`config.mk`:
```
export PLATFORM = asap7
export DESIGN_NAME = fifo_rd_stream
export DESIGN_NICKNAME = d
export VERILOG_FILES = /design/src/rtl/fifo_rd_stream_pkg.sv /design/src/rtl/fifo_rd_skid.sv /design/src/rtl/fifo_rd_stream.sv
export SDC_FILE = /design/constraint.sdc
export NUM_CORES = 1
export LEC_CHECK = 0
export BUFFER_PORTS_ARGS = -buffer_cell BUFx2_ASAP7_75t_R
export CAP_MARGIN = 30
export CORE_ASPECT_RATIO = 0.5
export CORE_UTILIZATION = 52
export CORNER = BC
export CTS_CLUSTER_SIZE = 24
export DETAILED_ROUTE_END_ITERATION = 6
export GPL_TIMING_DRIVEN = 1
export PLACE_DENSITY = 0.77
export SYNTH_ARGS = -nofsm -noshare
export SYNTH_HDL_FRONTEND = slang
export SYNTH_HIERARCHICAL = 1
export SYNTH_MINIMUM_KEEP_SIZE = 0
export SYNTH_SLANG_ARGS = --single-unit
```
`constraint.sdc`:
```
# times in ps, capacitances in fF
create_clock -name r_clk -period 210 [get_ports r_clk]
set_input_delay 0 -clock r_clk [delete_from_list [all_inputs] [get_ports r_clk]]
set_output_delay 0 -clock r_clk [all_outputs]
set_load 2 [all_outputs]
```
`src/rtl/fifo_rd_stream_pkg.sv`:
```
// fifo_rd_stream_pkg: shared depth constant and pointer wrap helper for the read drain
package fifo_rd_stream_pkg;
  localparam int DEPTH = 3;
  function automatic logic [1:0] ptr_inc(input logic [1:0] p);
    return (p == 2'(DEPTH - 1)) ? 2'd0 : p + 2'd1;
  endfunction
endpackage

```
`src/rtl/fifo_rd_skid.sv`:
```
// fifo_rd_skid: 3-entry circular register buffer that absorbs RAM read latency
module fifo_rd_skid
  import fifo_rd_stream_pkg::*;
#(
  parameter int DATA_WIDTH = 32
) (
  input  logic                  clk,
  input  logic                  rst_n,
  input  logic                  wr,
  input  logic [DATA_WIDTH-1:0] wdata,
  input  logic                  rd,
  input  logic                  flush,
  output logic [1:0]            cnt,
  output logic                  valid,
  output logic [DATA_WIDTH-1:0] rdata
);
  logic [DATA_WIDTH-1:0] mem [DEPTH];
  logic [DATA_WIDTH-1:0] last;
  logic [1:0]            head, tail;
  // head entry is shown while occupied; otherwise the last shown word is held
  always_comb begin
    valid = cnt != 2'd0;
    rdata = valid ? mem[head] : last;
  end
  // storage needs no reset: it is only visible through cnt-qualified reads
  always_ff @(posedge clk) begin
    if (wr) mem[tail] <= wdata;
  end
  // occupancy and pointers; flush empties the buffer in one edge
  always_ff @(posedge clk or negedge rst_n) begin
    if (!rst_n) begin
      cnt  <= '0;
      head <= '0;
      tail <= '0;
      last <= '0;
    end else begin
      last <= rdata;
      if (flush) begin
        cnt  <= '0;
        head <= '0;
        tail <= '0;
      end else begin
        if (wr) tail <= ptr_inc(tail);
        if (rd) head <= ptr_inc(head);
        cnt <= cnt + {1'b0, wr} - {1'b0, rd};
      end
    end
  end
endmodule

```
`src/rtl/fifo_rd_stream.sv`:
```
// fifo_rd_stream: pops the dual-clock FIFO and presents its words as a valid/ready stream
module fifo_rd_stream
  import fifo_rd_stream_pkg::*;
#(
  parameter int DATA_WIDTH = 32,
  parameter int CNT_WIDTH  = 32
) (
  input  logic                  r_clk,
  input  logic                  rst_n,
  input  logic                  r_empty,
  output logic                  r_pop,
  input  logic [DATA_WIDTH-1:0] r_data,
  input  logic                  flush,
  output logic                  m_valid,
  output logic [DATA_WIDTH-1:0] m_data,
  input  logic                  m_ready,
  output logic [CNT_WIDTH-1:0]  beat_cnt
);
  logic [1:0] cnt;
  logic       inflight, acc;
  fifo_rd_skid #(.DATA_WIDTH(DATA_WIDTH)) u_skid (
    .clk   (r_clk),
    .rst_n (rst_n),
    .wr    (inflight && !flush),
    .wdata (r_data),
    .rd    (acc),
    .flush (flush),
    .cnt   (cnt),
    .valid (m_valid),
    .rdata (m_data)
  );
  // pop only when a slot is guaranteed for the returning word; m_ready is deliberately excluded
  always_comb begin
    acc   = m_valid && m_ready;
    r_pop = rst_n && !r_empty && !flush && (({1'b0, cnt} + {2'b0, inflight}) < 3'(DEPTH));
  end
  // track the word in flight from the registered RAM read and count accepted beats
  always_ff @(posedge r_clk or negedge rst_n) begin
    if (!rst_n) begin
      inflight <= 1'b0;
      beat_cnt <= '0;
    end else begin
      inflight <= r_pop;
      beat_cnt <= beat_cnt + CNT_WIDTH'(acc);
    end
  end
endmodule
```
==> flow_summary.html, run 1 <==
<table>
<tr><th>Metric</th><th>Value</th></tr>
<tr><th colspan="2">Logic synthesis</th></tr>
<tr><td>Average instance area after synthesis</td><td>0.1468 µm²</td></tr>
<tr><td>Synth unique cells</td><td>30</td></tr>
<tr><td>Top cells by area, synth</td><td>DFFHQNx1_ASAP7_75t_R (25%), DFFASRHQNx1_ASAP7_75t_R (24%), NOR2x1_ASAP7_75t_R (7.2%)</td></tr>
<tr><td>Async set-reset flop share out of synthesis</td><td>42.51%</td></tr>
<tr><td>Cells after Synth</td><td>756</td></tr>
<tr><td>Post-synth top area cell</td><td>DFFHQNx1_ASAP7_75t_R</td></tr>
<tr><td>Number of register bits inferred by synthesis</td><td>167</td></tr>
<tr><td>Synthesized cell area</td><td>111.0 µm²</td></tr>
<tr><td>Warning count from the yosys run</td><td>33</td></tr>
<tr><td>Share of the synthesized area in the top cell type</td><td>25.22%</td></tr>
<tr><td>Dominant synthesized flop cell</td><td>DFFHQNx1_ASAP7_75t_R</td></tr>
<tr><td>Sequential element share of the synthesized area</td><td>49.46%</td></tr>
<tr><th colspan="2">Cells and area</th></tr>
<tr><td>Area delta synth-&gt;final</td><td>30.93%</td></tr>
<tr><td>Fraction of layout instances using a drive strength above 1</td><td>45.45%</td></tr>
<tr><td>Commonest non-fill, non-tap cell in the layout</td><td>BUFx2_ASAP7_75t_R</td></tr>
<tr><td>Net count, final</td><td>1190</td></tr>
<tr><td>Post-route insts no fill</td><td>1240</td></tr>
<tr><td>Commonest cells after routing, fill and taps aside</td><td>BUFx2_ASAP7_75t_R (284), DFFHQNx1_ASAP7_75t_R (96), INVx1_ASAP7_75t_R (91), NOR2x1_ASAP7_75t_R (91), AO21x1_ASAP7_75t_R (86)</td></tr>
<tr><td>Diodes inserted</td><td>0</td></tr>
<tr><td>Core occupancy in the finished layout</td><td>70.53%</td></tr>
<tr><th colspan="2">Clock tree</th></tr>
<tr><td>CTS H-Tree Depth</td><td>4</td></tr>
<tr><td>Maximum root-to-sink buffer count</td><td>2</td></tr>
<tr><td>Clock-pin transition on the worst setup and hold timing paths</td><td>14 ps</td></tr>
<tr><td>Number of sinks driven by the clock tree</td><td>167</td></tr>
<tr><td>Later-pin clock latency in the skew report</td><td>65 ps</td></tr>
<tr><td>Clock root cell</td><td>BUFx4_ASAP7_75t_R</td></tr>
<tr><td>Number of buffers inserted during clock tree synthesis</td><td>17</td></tr>
<tr><td>CTS tree</td><td>built</td></tr>
<tr><th colspan="2">GRT</th></tr>
<tr><td>Leftover overflow at the end of global routing</td><td>0</td></tr>
<tr><td>First-pass GRT wire length</td><td>3849 µm</td></tr>
<tr><td>Overall routing resource usage</td><td>10.78%</td></tr>
<tr><td>Number of global-route vias before repair</td><td>7983</td></tr>
<tr><td>Largest net degree at the start of global routing</td><td>72</td></tr>
<tr><th colspan="2">Placement</th></tr>
<tr><td>Worst Setup Slack post-DPL</td><td>5.280 ps</td></tr>
<tr><td>RePlAce Congestion</td><td>0.5451</td></tr>
<tr><td>Buffers on Ports</td><td>102</td></tr>
<tr><td>Final HPWL from detailed placement</td><td>1398 µm</td></tr>
<tr><td>Number of cells in the design after placement</td><td>988</td></tr>
<tr><th colspan="2">Status</th></tr>
<tr><td>Violations in the final reports</td><td>setup timing</td></tr>
<tr><td>Result of the run</td><td>finished with violations</td></tr>
<tr><th colspan="2">Worst setup path</th></tr>
<tr><td>CP Cell Sequence</td><td>BUFx10 -&gt; OA211x2 -&gt; INVx2 -&gt; AOI22x1 -&gt; BUFx3</td></tr>
<tr><td>Stages on the worst setup path</td><td>5</td></tr>
<tr><td>Cell family with the largest share of critical-path delay</td><td>compound AO/OA/AOI/OAI gates</td></tr>
<tr><td>Critical Path AT</td><td>228 ps</td></tr>
<tr><td>Type of destination of the critical path</td><td>output pin</td></tr>
<tr><td>Launch instance of the worst register-to-register path</td><td>u_skid/cnt[0]$_DFF_PN0_</td></tr>
<tr><td>Worst-case register-to-register setup slack</td><td>4 ps</td></tr>
<tr><td>Critical-path cell with the highest stage delay</td><td>DFFASRHQNx1_ASAP7_75t_R</td></tr>
<tr><td>Number of cells traversed by the worst register-to-register path</td><td>7</td></tr>
<tr><td>Crit path launch</td><td>u_skid/head[1]$_DFFE_PN0P_</td></tr>
<tr><td>Startpoint Class</td><td>register</td></tr>
<tr><td>Setup crit end</td><td>m_data[10]</td></tr>
<tr><td>Maximum single-stage delay on the critical path</td><td>49 ps</td></tr>
<tr><td>Peak fanout along the critical path</td><td>36</td></tr>
<tr><td>Worst Path Buf+Inv</td><td>3</td></tr>
<tr><td>Worst flop-to-flop path endpoint</td><td>beat_cnt[14]$_DFF_PN0_</td></tr>
<tr><td>Type of the worst setup path</td><td>register to output pin</td></tr>
<tr><td>Required time at the endpoint of the critical path</td><td>210 ps</td></tr>
<tr><th colspan="2">Detailed routing</th></tr>
<tr><td>Initial drt markers</td><td>174</td></tr>
<tr><td>Sum of routed wire length over all layers</td><td>2407 µm</td></tr>
<tr><td>Mean routed wirelength per cell</td><td>1.941 µm</td></tr>
<tr><td>Antenna violation net count after detailed routing</td><td>0</td></tr>
<tr><td>Via count</td><td>8246</td></tr>
<tr><td>Detailed Routing Iterations Pass 1</td><td>4</td></tr>
<tr><td>DRC violations left</td><td>0</td></tr>
<tr><td>Via-per-instance ratio</td><td>6.650</td></tr>
<tr><th colspan="2">STA</th></tr>
<tr><td>Post-layout minimum cycle time</td><td>228.0 ps</td></tr>
<tr><td>Setup repair after global routing missed its margin</td><td>true</td></tr>
<tr><td>Final Cycle Share</td><td>108.6%</td></tr>
<tr><td>Max-slew violation count</td><td>0</td></tr>
<tr><td>Sum of negative setup slack</td><td>-262.8 ps</td></tr>
<tr><td>Worst Tran Pin Value</td><td>202.0 ps</td></tr>
<tr><td>Number of failing setup endpoints in the final timing report</td><td>32</td></tr>
<tr><td>Count of final hold-check violations</td><td>0</td></tr>
<tr><td>Clock skew</td><td>5.124 ps</td></tr>
<tr><td>Least setup slack across all paths after layout</td><td>-17.96 ps</td></tr>
<tr><td>Achievable Freq</td><td>4387 MHz</td></tr>
<tr><td>Worst rel slew slack</td><td>36.86%</td></tr>
<tr><th colspan="2">Power and ir drop</th></tr>
<tr><td>Largest vdd supply drop</td><td>11170 µV</td></tr>
<tr><td>Static Leakage</td><td>0.08798 µW</td></tr>
<tr><td>Power per standard cell area</td><td>31230 mW/mm²</td></tr>
<tr><td>Total power</td><td>4540 µW</td></tr>
<tr><th colspan="2">Floorplanning</th></tr>
<tr><td>Width of the die</td><td>22.66 µm</td></tr>
<tr><td>Starting density of the core</td><td>53.87%</td></tr>
<tr><td>Vertical die dimension</td><td>12.33 µm</td></tr>
<tr><td>Die Outline Area</td><td>279.5 µm²</td></tr>
<tr><td>Row count</td><td>37</td></tr>
<tr><td>Top-Level Pins</td><td>103</td></tr>
<tr><td>Core area</td><td>206.1 µm²</td></tr>
<tr><th colspan="2">Worst hold path</th></tr>
<tr><td>Worst Hold Class</td><td>input port to register</td></tr>
<tr><th colspan="2">Job</th></tr>
<tr><td>Max-capacitance violation count</td><td>0</td></tr>
</table>
## sequential cells by signal (all words and copies together) (netlist names)
name,cells
u_skid/head,2
inflight,1
u_skid/cnt,2
u_skid/last,32
u_skid/mem,96
beat_cnt,32
u_skid/tail,2
## final cells by class
class,instances,area [µm²]
clock buffers,25,5.088
clock inverters,7,0.6269
fillers,927,60.73
inverters,111,5.190
multi-input cells,429,45.58
flip-flops and latches,167,54.91
well taps,74,2.158
tie cells,71,3.106
repair buffers,356,28.69
## synthesized netlist by cell type (all sizes together) (5+ instances only)
library cell	number
OA211	33
AOI22	32
AND3	5
INV	111
OR3	14
AND2	5
AO21	96
DFFHQN	96
NOR2	101
XNOR2	32
OA21	37
BUF	47
NAND2	33
OR5	15
OR4	20
DFFASRHQN	71
## routing by layer
layer | track usage (%) | wire [µm] | up-vias
M7 | 0 | 1 | -
M6 | 0 | 0 | 2
M5 | 3.220 | 87 | 2
M4 | 3.234 | 248 | 100
M3 | 22.39 | 1205 | 522
M2 | 23.84 | 865 | 4421
M1 | - | - | 3199
## what timing repair did
| action | 4_1_cts | 5_1_grt |
|---|---|---|
| hold endpoints to repair | 177 | 4 |
| pin swaps | 4 | 9 |
| setup endpoints to repair | 32 | 36 |
| cloned | 4 | 2 |
| hold buffers | 207 | 3 |
| setup buffers | 1 | 3 |
## worst min-delay path, cell delays in order
cell	delay (ps)
BUFx2_ASAP7_75t_R	11
BUFx2_ASAP7_75t_R	12
BUFx2_ASAP7_75t_R	12
BUFx2_ASAP7_75t_R	13
BUFx2_ASAP7_75t_R	15
AO21x1_ASAP7_75t_R	16
## per-stage QoR
step | cell area [µm²] | hold WS [ps]
6_report | 145.3 | 3.019
5_1_grt | 145.3 | 0.3385
4_1_cts | 144.5 | 0.2259
3_5_place_dp | 121.6 | 15.07
3_3_place_gp | 121.6 | 14.72
2_1_floorplan | 114.3 | -16.90
## logic make-up (layout without fill, tap and decap cells)
family	Yosys count	after routing	synth area share, %
AND/OR/NAND/NOR	195	195	16.86
AO/OA/AOI/OAI	202	202	19.19
flip-flops	167	167	49.46
buffers and inverters	158	499	9.614
XOR/XNOR	32	32	4.794
other	2	71	0.07880
## power by group
part | switching [µW] | internal (µW) | total, µW | leakage [µW]
combinational | 798 | 911 | 1710 | 0.0614
clock | 485 | 696 | 1180 | 0.00531
sequential | 165 | 1480 | 1650 | 0.0213
total | 1450 | 3090 | 4540 | 0.0880
## worst min-delay path by stage
stage | cells past startpoint | from | endpoint | slack [ps]
2_1_floorplan | 0 | rst_n | beat_cnt[0]$_DFF_PN0_ | -17
6_report | 6 | r_data[28] | u_skid/mem[0][28]$_DFFE_PP_ | 3
3_5_place_dp | 2 | flush | u_skid/cnt[1]$_DFF_PN0_ | 15
5_1_grt | 6 | r_data[28] | u_skid/mem[0][28]$_DFFE_PP_ | 0.3
4_1_cts | 6 | r_data[13] | u_skid/mem[2][13]$_DFFE_PP_ | 0.2
3_3_place_gp | 2 | flush | u_skid/cnt[1]$_DFF_PN0_ | 15
Note: power is estimated with default switching activity, not from simulation.
==> run 2: changes to the inputs <==
- CORE_UTILIZATION: 52 -> 50
- PLACE_DENSITY: 0.77 -> 0.74
==> flow_summary.html, run 2 (same netlist as run 1, synthesis figures left out) <==
<table>
<tr><th>Metric</th><th>Value</th></tr>
<tr><th colspan="2">Clock tree</th></tr>
<tr><td>Number of buffers inserted during clock tree synthesis</td><td>17 (unchanged)</td></tr>
<tr><td>CTS H-Tree Depth</td><td>4 (unchanged)</td></tr>
<tr><td>Later-pin clock latency in the skew report</td><td>64 ps (about the same)</td></tr>
<tr><td>Clock-pin transition on the worst setup and hold timing paths</td><td>12 ps (-2 ps)</td></tr>
<tr><td>Number of sinks driven by the clock tree</td><td>167 (unchanged)</td></tr>
<tr><td>CTS tree</td><td>built</td></tr>
<tr><td>Maximum root-to-sink buffer count</td><td>2 (unchanged)</td></tr>
<tr><td>Clock root cell</td><td>BUFx4_ASAP7_75t_R</td></tr>
<tr><th colspan="2">Cells and area</th></tr>
<tr><td>Count of fill cells added during filler insertion</td><td>991 (+6.9%)</td></tr>
<tr><td>Commonest cells after routing, fill and taps aside</td><td>BUFx2_ASAP7_75t_R (278), DFFHQNx1_ASAP7_75t_R (96), NOR2x1_ASAP7_75t_R (91)</td></tr>
<tr><td>Net count, final</td><td>1190 (unchanged)</td></tr>
<tr><td>Area delta synth-&gt;final</td><td>31.39%</td></tr>
<tr><td>Diodes inserted</td><td>0 (unchanged)</td></tr>
<tr><td>Top Registers</td><td>u_skid/mem: 96 flops, beat_cnt: 32 flops, u_skid/last: 32 flops</td></tr>
<tr><td>Max reg flops</td><td>96 (unchanged)</td></tr>
<tr><td>Commonest non-fill, non-tap cell in the layout</td><td>BUFx2_ASAP7_75t_R</td></tr>
<tr><td>Fraction of layout instances using a drive strength above 1</td><td>47.08% (+1.6 points)</td></tr>
<tr><td>Post-route insts no fill</td><td>1242 (+0.16%)</td></tr>
<tr><td>Largest register by flop count</td><td>u_skid/mem</td></tr>
<tr><td>Core occupancy in the finished layout</td><td>67.68% (-2.9 points)</td></tr>
<tr><th colspan="2">Power and ir drop</th></tr>
<tr><td>Internal cell power</td><td>3087 µW (-0.15%)</td></tr>
<tr><td>Net Sw Power</td><td>1465 µW (+1.2%)</td></tr>
<tr><td>Largest vdd supply drop</td><td>12670 µV (+13%)</td></tr>
<tr><td>Static Leakage</td><td>0.08887 µW (+1.0%)</td></tr>
<tr><td>Gate power share</td><td>39.0% (+1.4 points)</td></tr>
<tr><td>Share of total power consumed by net switching</td><td>32.18% (+0.30 points)</td></tr>
<tr><td>Relative contribution of the clock network to total power</td><td>24.7% (-1.3 points)</td></tr>
<tr><td>Sequential cell fraction of total power</td><td>36.3% (about the same)</td></tr>
<tr><td>Power per standard cell area</td><td>31210 mW/mm² (about the same)</td></tr>
<tr><th colspan="2">Worst setup path</th></tr>
<tr><td>Critical-path cell with the highest stage delay</td><td>DFFASRHQNx1_ASAP7_75t_R</td></tr>
<tr><td>Critical Path AT</td><td>218 ps (-10 ps)</td></tr>
<tr><td>Required time at the endpoint of the critical path</td><td>210 ps (about the same)</td></tr>
<tr><td>Type of destination of the critical path</td><td>output pin</td></tr>
<tr><td>Startpoint Class</td><td>register</td></tr>
<tr><td>CP Cell Sequence</td><td>AND2x4 -&gt; BUFx12f -&gt; AOI22x1 -&gt; BUFx3</td></tr>
<tr><td>Worst Path Buf+Inv</td><td>2 (-1)</td></tr>
<tr><td>Maximum single-stage delay on the critical path</td><td>45 ps (-4 ps)</td></tr>
<tr><td>Type of the worst setup path</td><td>register to output pin</td></tr>
<tr><td>Cell family with the largest share of critical-path delay</td><td>flip-flops</td></tr>
<tr><td>Peak fanout along the critical path</td><td>32 (-11%)</td></tr>
<tr><th colspan="2">Detailed routing</th></tr>
<tr><td>Mean routed wirelength per cell</td><td>1.914 µm (-1.4%)</td></tr>
<tr><td>Initial drt markers</td><td>148 (-15%)</td></tr>
<tr><td>Via-per-instance ratio</td><td>6.646 (about the same)</td></tr>
<tr><td>Detailed Routing Iterations Pass 1</td><td>4 (unchanged)</td></tr>
<tr><td>Sum of routed wire length over all layers</td><td>2377 µm (-1.2%)</td></tr>
<tr><td>Via count</td><td>8254 (+0.097%)</td></tr>
<tr><td>DRC violations left</td><td>0 (unchanged)</td></tr>
<tr><td>Antenna violation net count after detailed routing</td><td>0 (unchanged)</td></tr>
<tr><th colspan="2">GRT</th></tr>
<tr><td>First-pass GRT wire length</td><td>3797 µm (-1.4%)</td></tr>
<tr><td>Overall routing resource usage</td><td>10.30% (-0.48 points)</td></tr>
<tr><td>Largest net degree at the start of global routing</td><td>72 (unchanged)</td></tr>
<tr><td>Leftover overflow at the end of global routing</td><td>0 (unchanged)</td></tr>
<tr><td>Number of global-route vias before repair</td><td>7889 (-1.2%)</td></tr>
<tr><th colspan="2">STA</th></tr>
<tr><td>Achievable Freq</td><td>4591 MHz (+4.6%)</td></tr>
<tr><td>Clock skew</td><td>4.419 ps (-0.7047 ps)</td></tr>
<tr><td>Worst hold-check slack</td><td>3.441 ps (+0.4219 ps)</td></tr>
<tr><td>Post-layout minimum cycle time</td><td>217.8 ps (-10.12 ps)</td></tr>
<tr><td>Max-slew violation count</td><td>0 (unchanged)</td></tr>
<tr><td>Worst Tran Pin Value</td><td>131.2 ps (-70.87 ps)</td></tr>
<tr><td>Final Cycle Share</td><td>103.7% (-4.8 points)</td></tr>
<tr><td>Number of failing setup endpoints in the final timing report</td><td>32 (unchanged)</td></tr>
<tr><td>Worst rel slew slack</td><td>59.00% (+22 points)</td></tr>
<tr><td>Setup repair after global routing missed its margin</td><td>true</td></tr>
<tr><td>Count of final hold-check violations</td><td>0 (unchanged)</td></tr>
<tr><td>Least setup slack across all paths after layout</td><td>-7.835 ps (+10.12 ps)</td></tr>
<tr><th colspan="2">Floorplanning</th></tr>
<tr><td>Vertical die dimension</td><td>12.54 µm (+1.7%)</td></tr>
<tr><td>Starting density of the core</td><td>51.51% (-2.4 points)</td></tr>
<tr><td>Row count</td><td>38 (+2.7%)</td></tr>
<tr><td>Die Outline Area</td><td>289.2 µm² (+3.5%)</td></tr>
<tr><td>Top-Level Pins</td><td>103 (unchanged)</td></tr>
<tr><td>Width of the die</td><td>23.07 µm (+1.8%)</td></tr>
<tr><td>Core area</td><td>215.5 µm² (+4.6%)</td></tr>
<tr><th colspan="2">Worst hold path</th></tr>
<tr><td>Worst Hold Class</td><td>input port to register</td></tr>
<tr><th colspan="2">Placement</th></tr>
<tr><td>Buffers on Ports</td><td>102 (unchanged)</td></tr>
<tr><td>RePlAce Congestion</td><td>0.5289 (-3.0%)</td></tr>
<tr><td>Worst Setup Slack post-DPL</td><td>3.402 ps (-1.878 ps)</td></tr>
<tr><td>Number of cells in the design after placement</td><td>987 (-0.10%)</td></tr>
<tr><td>Final HPWL from detailed placement</td><td>1369 µm (-2.1%)</td></tr>
<tr><th colspan="2">Status</th></tr>
<tr><td>Result of the run</td><td>finished with violations</td></tr>
<tr><td>Violations in the final reports</td><td>setup timing</td></tr>
<tr><th colspan="2">Job</th></tr>
<tr><td>Max-capacitance violation count</td><td>0 (unchanged)</td></tr>
</table>
==> run 2: final cells by class <==
type                            instances  area, µm²  share of cell area [%]
Clock buffer                           24      4.753                   3.259
Sequential cell                       167      54.91                   37.65
Timing Repair Buffer                  356      29.06                   19.92
Clock inverter                          8     0.6853                  0.4698
Multi-Input combinational cell        429      45.69                   31.33
Tap cell                               76      2.216                   1.519
Inverter                              111      5.438                   3.729
Tie cell                               71      3.106                   2.129
==> run 2: path summary, 6_finish.rpt <==
check,startpoint,end,slack (ps),cells past startpoint
max,u_skid/cnt[1]$_DFF_PN0_,m_data[8],-8,4
min,r_data[24],u_skid/mem[1][24]$_DFFE_PP_,3,6
max reg2reg,u_skid/cnt[1]$_DFF_PN0_,beat_cnt[31]$_DFF_PN0_,1,7
min reg2reg,u_skid/last[6]$_DFF_PN0_,u_skid/last[6]$_DFF_PN0_,37,1
max in group asynchronous,rst_n,beat_cnt[29]$_DFF_PN0_,151,7
min in group asynchronous,rst_n,u_skid/last[10]$_DFF_PN0_,10,7
==> run 2: through the flow <==
stage / setup TNS (ps) / total power (µW) / instance area, µm²
floorplan: -480.4 / 2790 / 114.3
global placement: 0 / 3107 / 121.3
detailed placement: 0 / 3121 / 121.3
CTS: -139.8 / 4461 / 144.0
global route: -427.2 / 4688 / 145.9
finish: -135.2 / 4553 / 145.9
==> run 2: timing repair <==
action	in CTS	in global routing
cloned	3	4
endpoints found under the setup margin	32	37
hold buffers	206	2
setup buffers	2	8
pin swaps	0	17
endpoints found under the hold margin	178	3
==> run 2: power groups by stage <==
| stage | logic, µW | clock network [µW] | registers (µW) |
|---|---|---|---|
| 6_report | 1780 | 1130 | 1650 |
| 3_3_place_gp | 1430 | 0 | 1680 |
| 4_1_cts | 1680 | 1140 | 1650 |
| 3_5_place_dp | 1440 | 0 | 1680 |
| 5_1_grt | 1850 | 1170 | 1660 |
| 2_1_floorplan | 1120 | 0 | 1670 |
==> run 2: layer usage <==
layer,global-route usage (%),routed length [µm]
M2,23.18,913
M3,21.17,1161
M4,2.807,220
M5,3.260,82
M6,0,0
M7,0,0
==> run 2: worst reg2reg max path, stage by stage (launching register included) <==
cell and delay, ps:
DFFASRHQNx1_ASAP7_75t_R 45, AND2x4_ASAP7_75t_R 22, INVx5_ASAP7_75t_R 9, NAND2x2_ASAP7_75t_R 7, OR5x1_ASAP7_75t_R 42, BUFx6f_ASAP7_75t_R 19, OR5x1_ASAP7_75t_R 29, XNOR2x2_ASAP7_75t_R 22
==> run 3: changes to the inputs <==
--- a/config.mk
+++ b/config.mk
@@ -15,4 +15,5 @@
 export GPL_TIMING_DRIVEN = 1
 export PLACE_DENSITY = 0.74
+export SLEW_MARGIN = 0
 export SYNTH_ARGS = -nofsm -noshare
 export SYNTH_HDL_FRONTEND = slang
==> constraint.sdc (replaced) <==
# times in ps, capacitances in fF
create_clock -name r_clk -period 210 [get_ports r_clk]
set_input_delay 10.5 -clock r_clk [delete_from_list [all_inputs] [get_ports r_clk]]
set_output_delay 10.5 -clock r_clk [all_outputs]
set_load 2 [all_outputs]
==> flow_summary.html, run 3 (same netlist as run 1, synthesis figures left out) <==
<table>
<tr><th>Metric</th><th>Value</th></tr>
<tr><th colspan="2">Floorplanning</th></tr>
<tr><td>Width of the die</td><td>23.07 µm (unchanged)</td></tr>
<tr><td>Starting density of the core</td><td>51.51% (unchanged)</td></tr>
<tr><td>Core area</td><td>215.5 µm² (unchanged)</td></tr>
<tr><td>Top-Level Pins</td><td>103 (unchanged)</td></tr>
<tr><td>Die Outline Area</td><td>289.2 µm² (unchanged)</td></tr>
<tr><td>Vertical die dimension</td><td>12.54 µm (unchanged)</td></tr>
<tr><td>Row count</td><td>38 (unchanged)</td></tr>
<tr><th colspan="2">Clock tree</th></tr>
<tr><td>Clock root cell</td><td>BUFx4_ASAP7_75t_R</td></tr>
<tr><td>CTS H-Tree Depth</td><td>4 (unchanged)</td></tr>
<tr><td>Later-pin clock latency in the skew report</td><td>62 ps (-2 ps)</td></tr>
<tr><td>Maximum root-to-sink buffer count</td><td>2 (unchanged)</td></tr>
<tr><td>Number of sinks driven by the clock tree</td><td>167 (unchanged)</td></tr>
<tr><td>Clock-pin transition on the worst setup and hold timing paths</td><td>12 ps (about the same)</td></tr>
<tr><td>CTS tree</td><td>built</td></tr>
<tr><td>Number of buffers inserted during clock tree synthesis</td><td>17 (unchanged)</td></tr>
<tr><th colspan="2">STA</th></tr>
<tr><td>Setup repair after global routing missed its margin</td><td>true</td></tr>
<tr><td>Clock skew</td><td>3.529 ps (-0.8894 ps)</td></tr>
<tr><td>Post-layout minimum cycle time</td><td>228.6 ps (+10.74 ps)</td></tr>
<tr><td>Worst Tran Pin Value</td><td>141.3 ps (+10.08 ps)</td></tr>
<tr><td>Number of failing setup endpoints in the final timing report</td><td>33 (+3.1%)</td></tr>
<tr><td>Worst rel slew slack</td><td>55.86% (-3.1 points)</td></tr>
<tr><td>Achievable Freq</td><td>4375 MHz (-4.7%)</td></tr>
<tr><td>Count of final hold-check violations</td><td>0 (unchanged)</td></tr>
<tr><td>Max-slew violation count</td><td>0 (unchanged)</td></tr>
<tr><td>Least setup slack across all paths after layout</td><td>-18.58 ps (-10.74 ps)</td></tr>
<tr><td>Final Cycle Share</td><td>108.8% (+5.1 points)</td></tr>
<tr><th colspan="2">Worst setup path</th></tr>
<tr><td>Type of destination of the critical path</td><td>output pin</td></tr>
<tr><td>Number of cells traversed by the worst register-to-register path</td><td>7 (unchanged)</td></tr>
<tr><td>Required time at the endpoint of the critical path</td><td>200 ps (-10 ps)</td></tr>
<tr><td>Critical Path AT</td><td>218 ps (about the same)</td></tr>
<tr><td>Peak fanout along the critical path</td><td>32 (unchanged)</td></tr>
<tr><td>Type of the worst setup path</td><td>register to output pin</td></tr>
<tr><td>Startpoint Class</td><td>register</td></tr>
<tr><th colspan="2">Power and ir drop</th></tr>
<tr><td>Net Sw Power</td><td>1407 µW (-4.0%)</td></tr>
<tr><td>Sequential cell fraction of total power</td><td>37.0% (+0.7 points)</td></tr>
<tr><td>Total power</td><td>4456 µW (-2.1%)</td></tr>
<tr><td>Static Leakage</td><td>0.08636 µW (-2.8%)</td></tr>
<tr><td>Gate power share</td><td>37.8% (-1.2 points)</td></tr>
<tr><td>Power per standard cell area</td><td>31270 mW/mm² (+0.18%)</td></tr>
<tr><td>Relative contribution of the clock network to total power</td><td>25.2% (+0.5 points)</td></tr>
<tr><td>Internal cell power</td><td>3049 µW (-1.2%)</td></tr>
<tr><td>Share of total power consumed by net switching</td><td>31.57% (-0.61 points)</td></tr>
<tr><td>Largest vdd supply drop</td><td>10870 µV (-14%)</td></tr>
<tr><th colspan="2">Detailed routing</th></tr>
<tr><td>Initial drt markers</td><td>177 (+20%)</td></tr>
<tr><td>M3 layer wire length in the routed design</td><td>1132 µm (-2.5%)</td></tr>
<tr><td>DRC violations left</td><td>0 (unchanged)</td></tr>
<tr><td>Via-per-instance ratio</td><td>6.732 (+1.3%)</td></tr>
<tr><td>Detailed Routing Iterations Pass 1</td><td>4 (unchanged)</td></tr>
<tr><td>Sum of routed wire length over all layers</td><td>2359 µm (-0.76%)</td></tr>
<tr><td>Wire length on M2</td><td>906 µm (-0.77%)</td></tr>
<tr><td>Antenna violation net count after detailed routing</td><td>0 (unchanged)</td></tr>
<tr><td>M4 Wirelength</td><td>238 µm (+8.2%)</td></tr>
<tr><td>Mean routed wirelength per cell</td><td>1.953 µm (+2.0%)</td></tr>
<tr><td>Via count</td><td>8132 (-1.5%)</td></tr>
<tr><th colspan="2">GRT</th></tr>
<tr><td>Largest net degree at the start of global routing</td><td>37 (-49%)</td></tr>
<tr><td>Overall routing resource usage</td><td>10.29% (about the same)</td></tr>
<tr><td>Number of global-route vias before repair</td><td>7712 (-2.2%)</td></tr>
<tr><td>Leftover overflow at the end of global routing</td><td>0 (unchanged)</td></tr>
<tr><td>First-pass GRT wire length</td><td>3766 µm (-0.82%)</td></tr>
<tr><th colspan="2">Cells and area</th></tr>
<tr><td>Diodes inserted</td><td>0 (unchanged)</td></tr>
<tr><td>Largest register by flop count</td><td>u_skid/mem</td></tr>
<tr><td>Net count, final</td><td>1156 (-2.9%)</td></tr>
<tr><td>Commonest non-fill, non-tap cell in the layout</td><td>BUFx2_ASAP7_75t_R</td></tr>
<tr><td>Core occupancy in the finished layout</td><td>66.12% (-1.6 points)</td></tr>
<tr><td>Max reg flops</td><td>96 (unchanged)</td></tr>
<tr><td>Area delta synth-&gt;final</td><td>28.37%</td></tr>
<tr><td>Commonest cells after routing, fill and taps aside</td><td>BUFx2_ASAP7_75t_R (247), DFFHQNx1_ASAP7_75t_R (96), NOR2x1_ASAP7_75t_R (91)</td></tr>
<tr><td>Count of fill cells added during filler insertion</td><td>1037 (+4.6%)</td></tr>
<tr><td>Cell area after layout</td><td>142.5 µm² (-2.3%)</td></tr>
<tr><td>Fraction of layout instances using a drive strength above 1</td><td>43.82% (-3.3 points)</td></tr>
<tr><td>Top Registers</td><td>u_skid/mem: 96 flops, beat_cnt: 32 flops, u_skid/last: 32 flops</td></tr>
<tr><th colspan="2">Status</th></tr>
<tr><td>Violations in the final reports</td><td>setup timing</td></tr>
<tr><td>Result of the run</td><td>finished with violations</td></tr>
<tr><th colspan="2">Placement</th></tr>
<tr><td>Placed Instance Area</td><td>121.2 µm² (about the same)</td></tr>
<tr><td>Final HPWL from detailed placement</td><td>1355 µm (-0.98%)</td></tr>
<tr><td>RePlAce Congestion</td><td>0.5319 (+0.57%)</td></tr>
<tr><td>Buffers on Ports</td><td>102 (unchanged)</td></tr>
<tr><td>Worst Setup Slack post-DPL</td><td>1.428 ps (-1.974 ps)</td></tr>
<tr><th colspan="2">Worst hold path</th></tr>
<tr><td>Worst Hold Class</td><td>input port to register</td></tr>
<tr><td>Count of cells along the worst hold path</td><td>6 (unchanged)</td></tr>
<tr><th colspan="2">Job</th></tr>
<tr><td>Max-capacitance violation count</td><td>0 (unchanged)</td></tr>
</table>
-- run 3: cell count changes in the layout (fill, tap and decap cells not counted), sizes merged --
cell / previous run / this run
BUF: 380 / 350
INV: 119 / 115
-- run 3: layout make-up --
cell class	instances	area [µm²]	area share, %
clock inverters	4	0.3208	0.2251
flip-flops and latches	167	54.91	38.53
repair buffers	322	26.16	18.35
clock buffers	28	5.103	3.581
well taps	76	2.216	1.555
tie cells	71	3.106	2.179
inverters	111	5.234	3.673
multi-input cells	429	45.46	31.90
-- run 3: power by group through the flow --
stage	sequential [µW]	clock, µW	combinational, µW
floorplan	1670	0	1120
global placement	1680	0	1430
detailed placement	1680	0	1440
CTS	1650	1130	1670
global route	1660	1170	1760
finish	1650	1120	1680
-- run 3: worst paths after layout --
| path | slack (ps) | endpoint | startpoint |
|---|---|---|---|
| min | 8 | beat_cnt[0]$_DFF_PN0_ | m_ready |
| max | -19 | m_data[8] | u_skid/cnt[0]$_DFF_PN0_ |
| max reg2reg | -2 | beat_cnt[31]$_DFF_PN0_ | u_skid/cnt[0]$_DFF_PN0_ |
| max in group asynchronous | 116 | beat_cnt[25]$_DFF_PN0_ | rst_n |
| min reg2reg | 37 | u_skid/last[4]$_DFF_PN0_ | u_skid/last[4]$_DFF_PN0_ |
| min in group asynchronous | 9 | u_skid/last[25]$_DFF_PN0_ | rst_n |
-- run 3: repair_timing --
action / CTS / global route
hold buffers: 175 / 0
gates resized for setup: 77 / 7
pin swaps: 6 / 5
gates cloned: 9 / 0
hold endpoints to repair: 177 / 0
setup buffers: 7 / 1
setup endpoints to repair: 36 / 41
-- run 3: through the flow --
stage / hold slack, ps / cells / TNS (ps)
after floorplan: -6.404 / 825 / -480.4
after global placement: 25.83 / 986 / 0
after detailed placement: 25.78 / 986 / 0
after CTS: 5.570 / 1207 / -468.1
after global routing: 6.246 / 1208 / -733.5
final: 7.992 / 1208 / -437.9
-- run 3: critical path, stage by stage, from the launching register on --
cell                     delay (ps)
DFFASRHQNx1_ASAP7_75t_R          45
AND2x4_ASAP7_75t_R               21
BUFx10_ASAP7_75t_R               26
AOI22x1_ASAP7_75t_R              27
BUFx3_ASAP7_75t_R                19
-- run 3: layer usage --
| metal | vias to the layer above | global-route usage [%] | part of all wire, % |
|---|---|---|---|
| M7 | - | 0 | 0 |
| M6 | 0 | 0 | 0 |
| M5 | 0 | 3.216 | 3.4 |
| M4 | 86 | 2.941 | 10 |
| M3 | 506 | 20.37 | 48 |
| M2 | 4414 | 23.95 | 38 |
| M1 | 3126 | - | - |
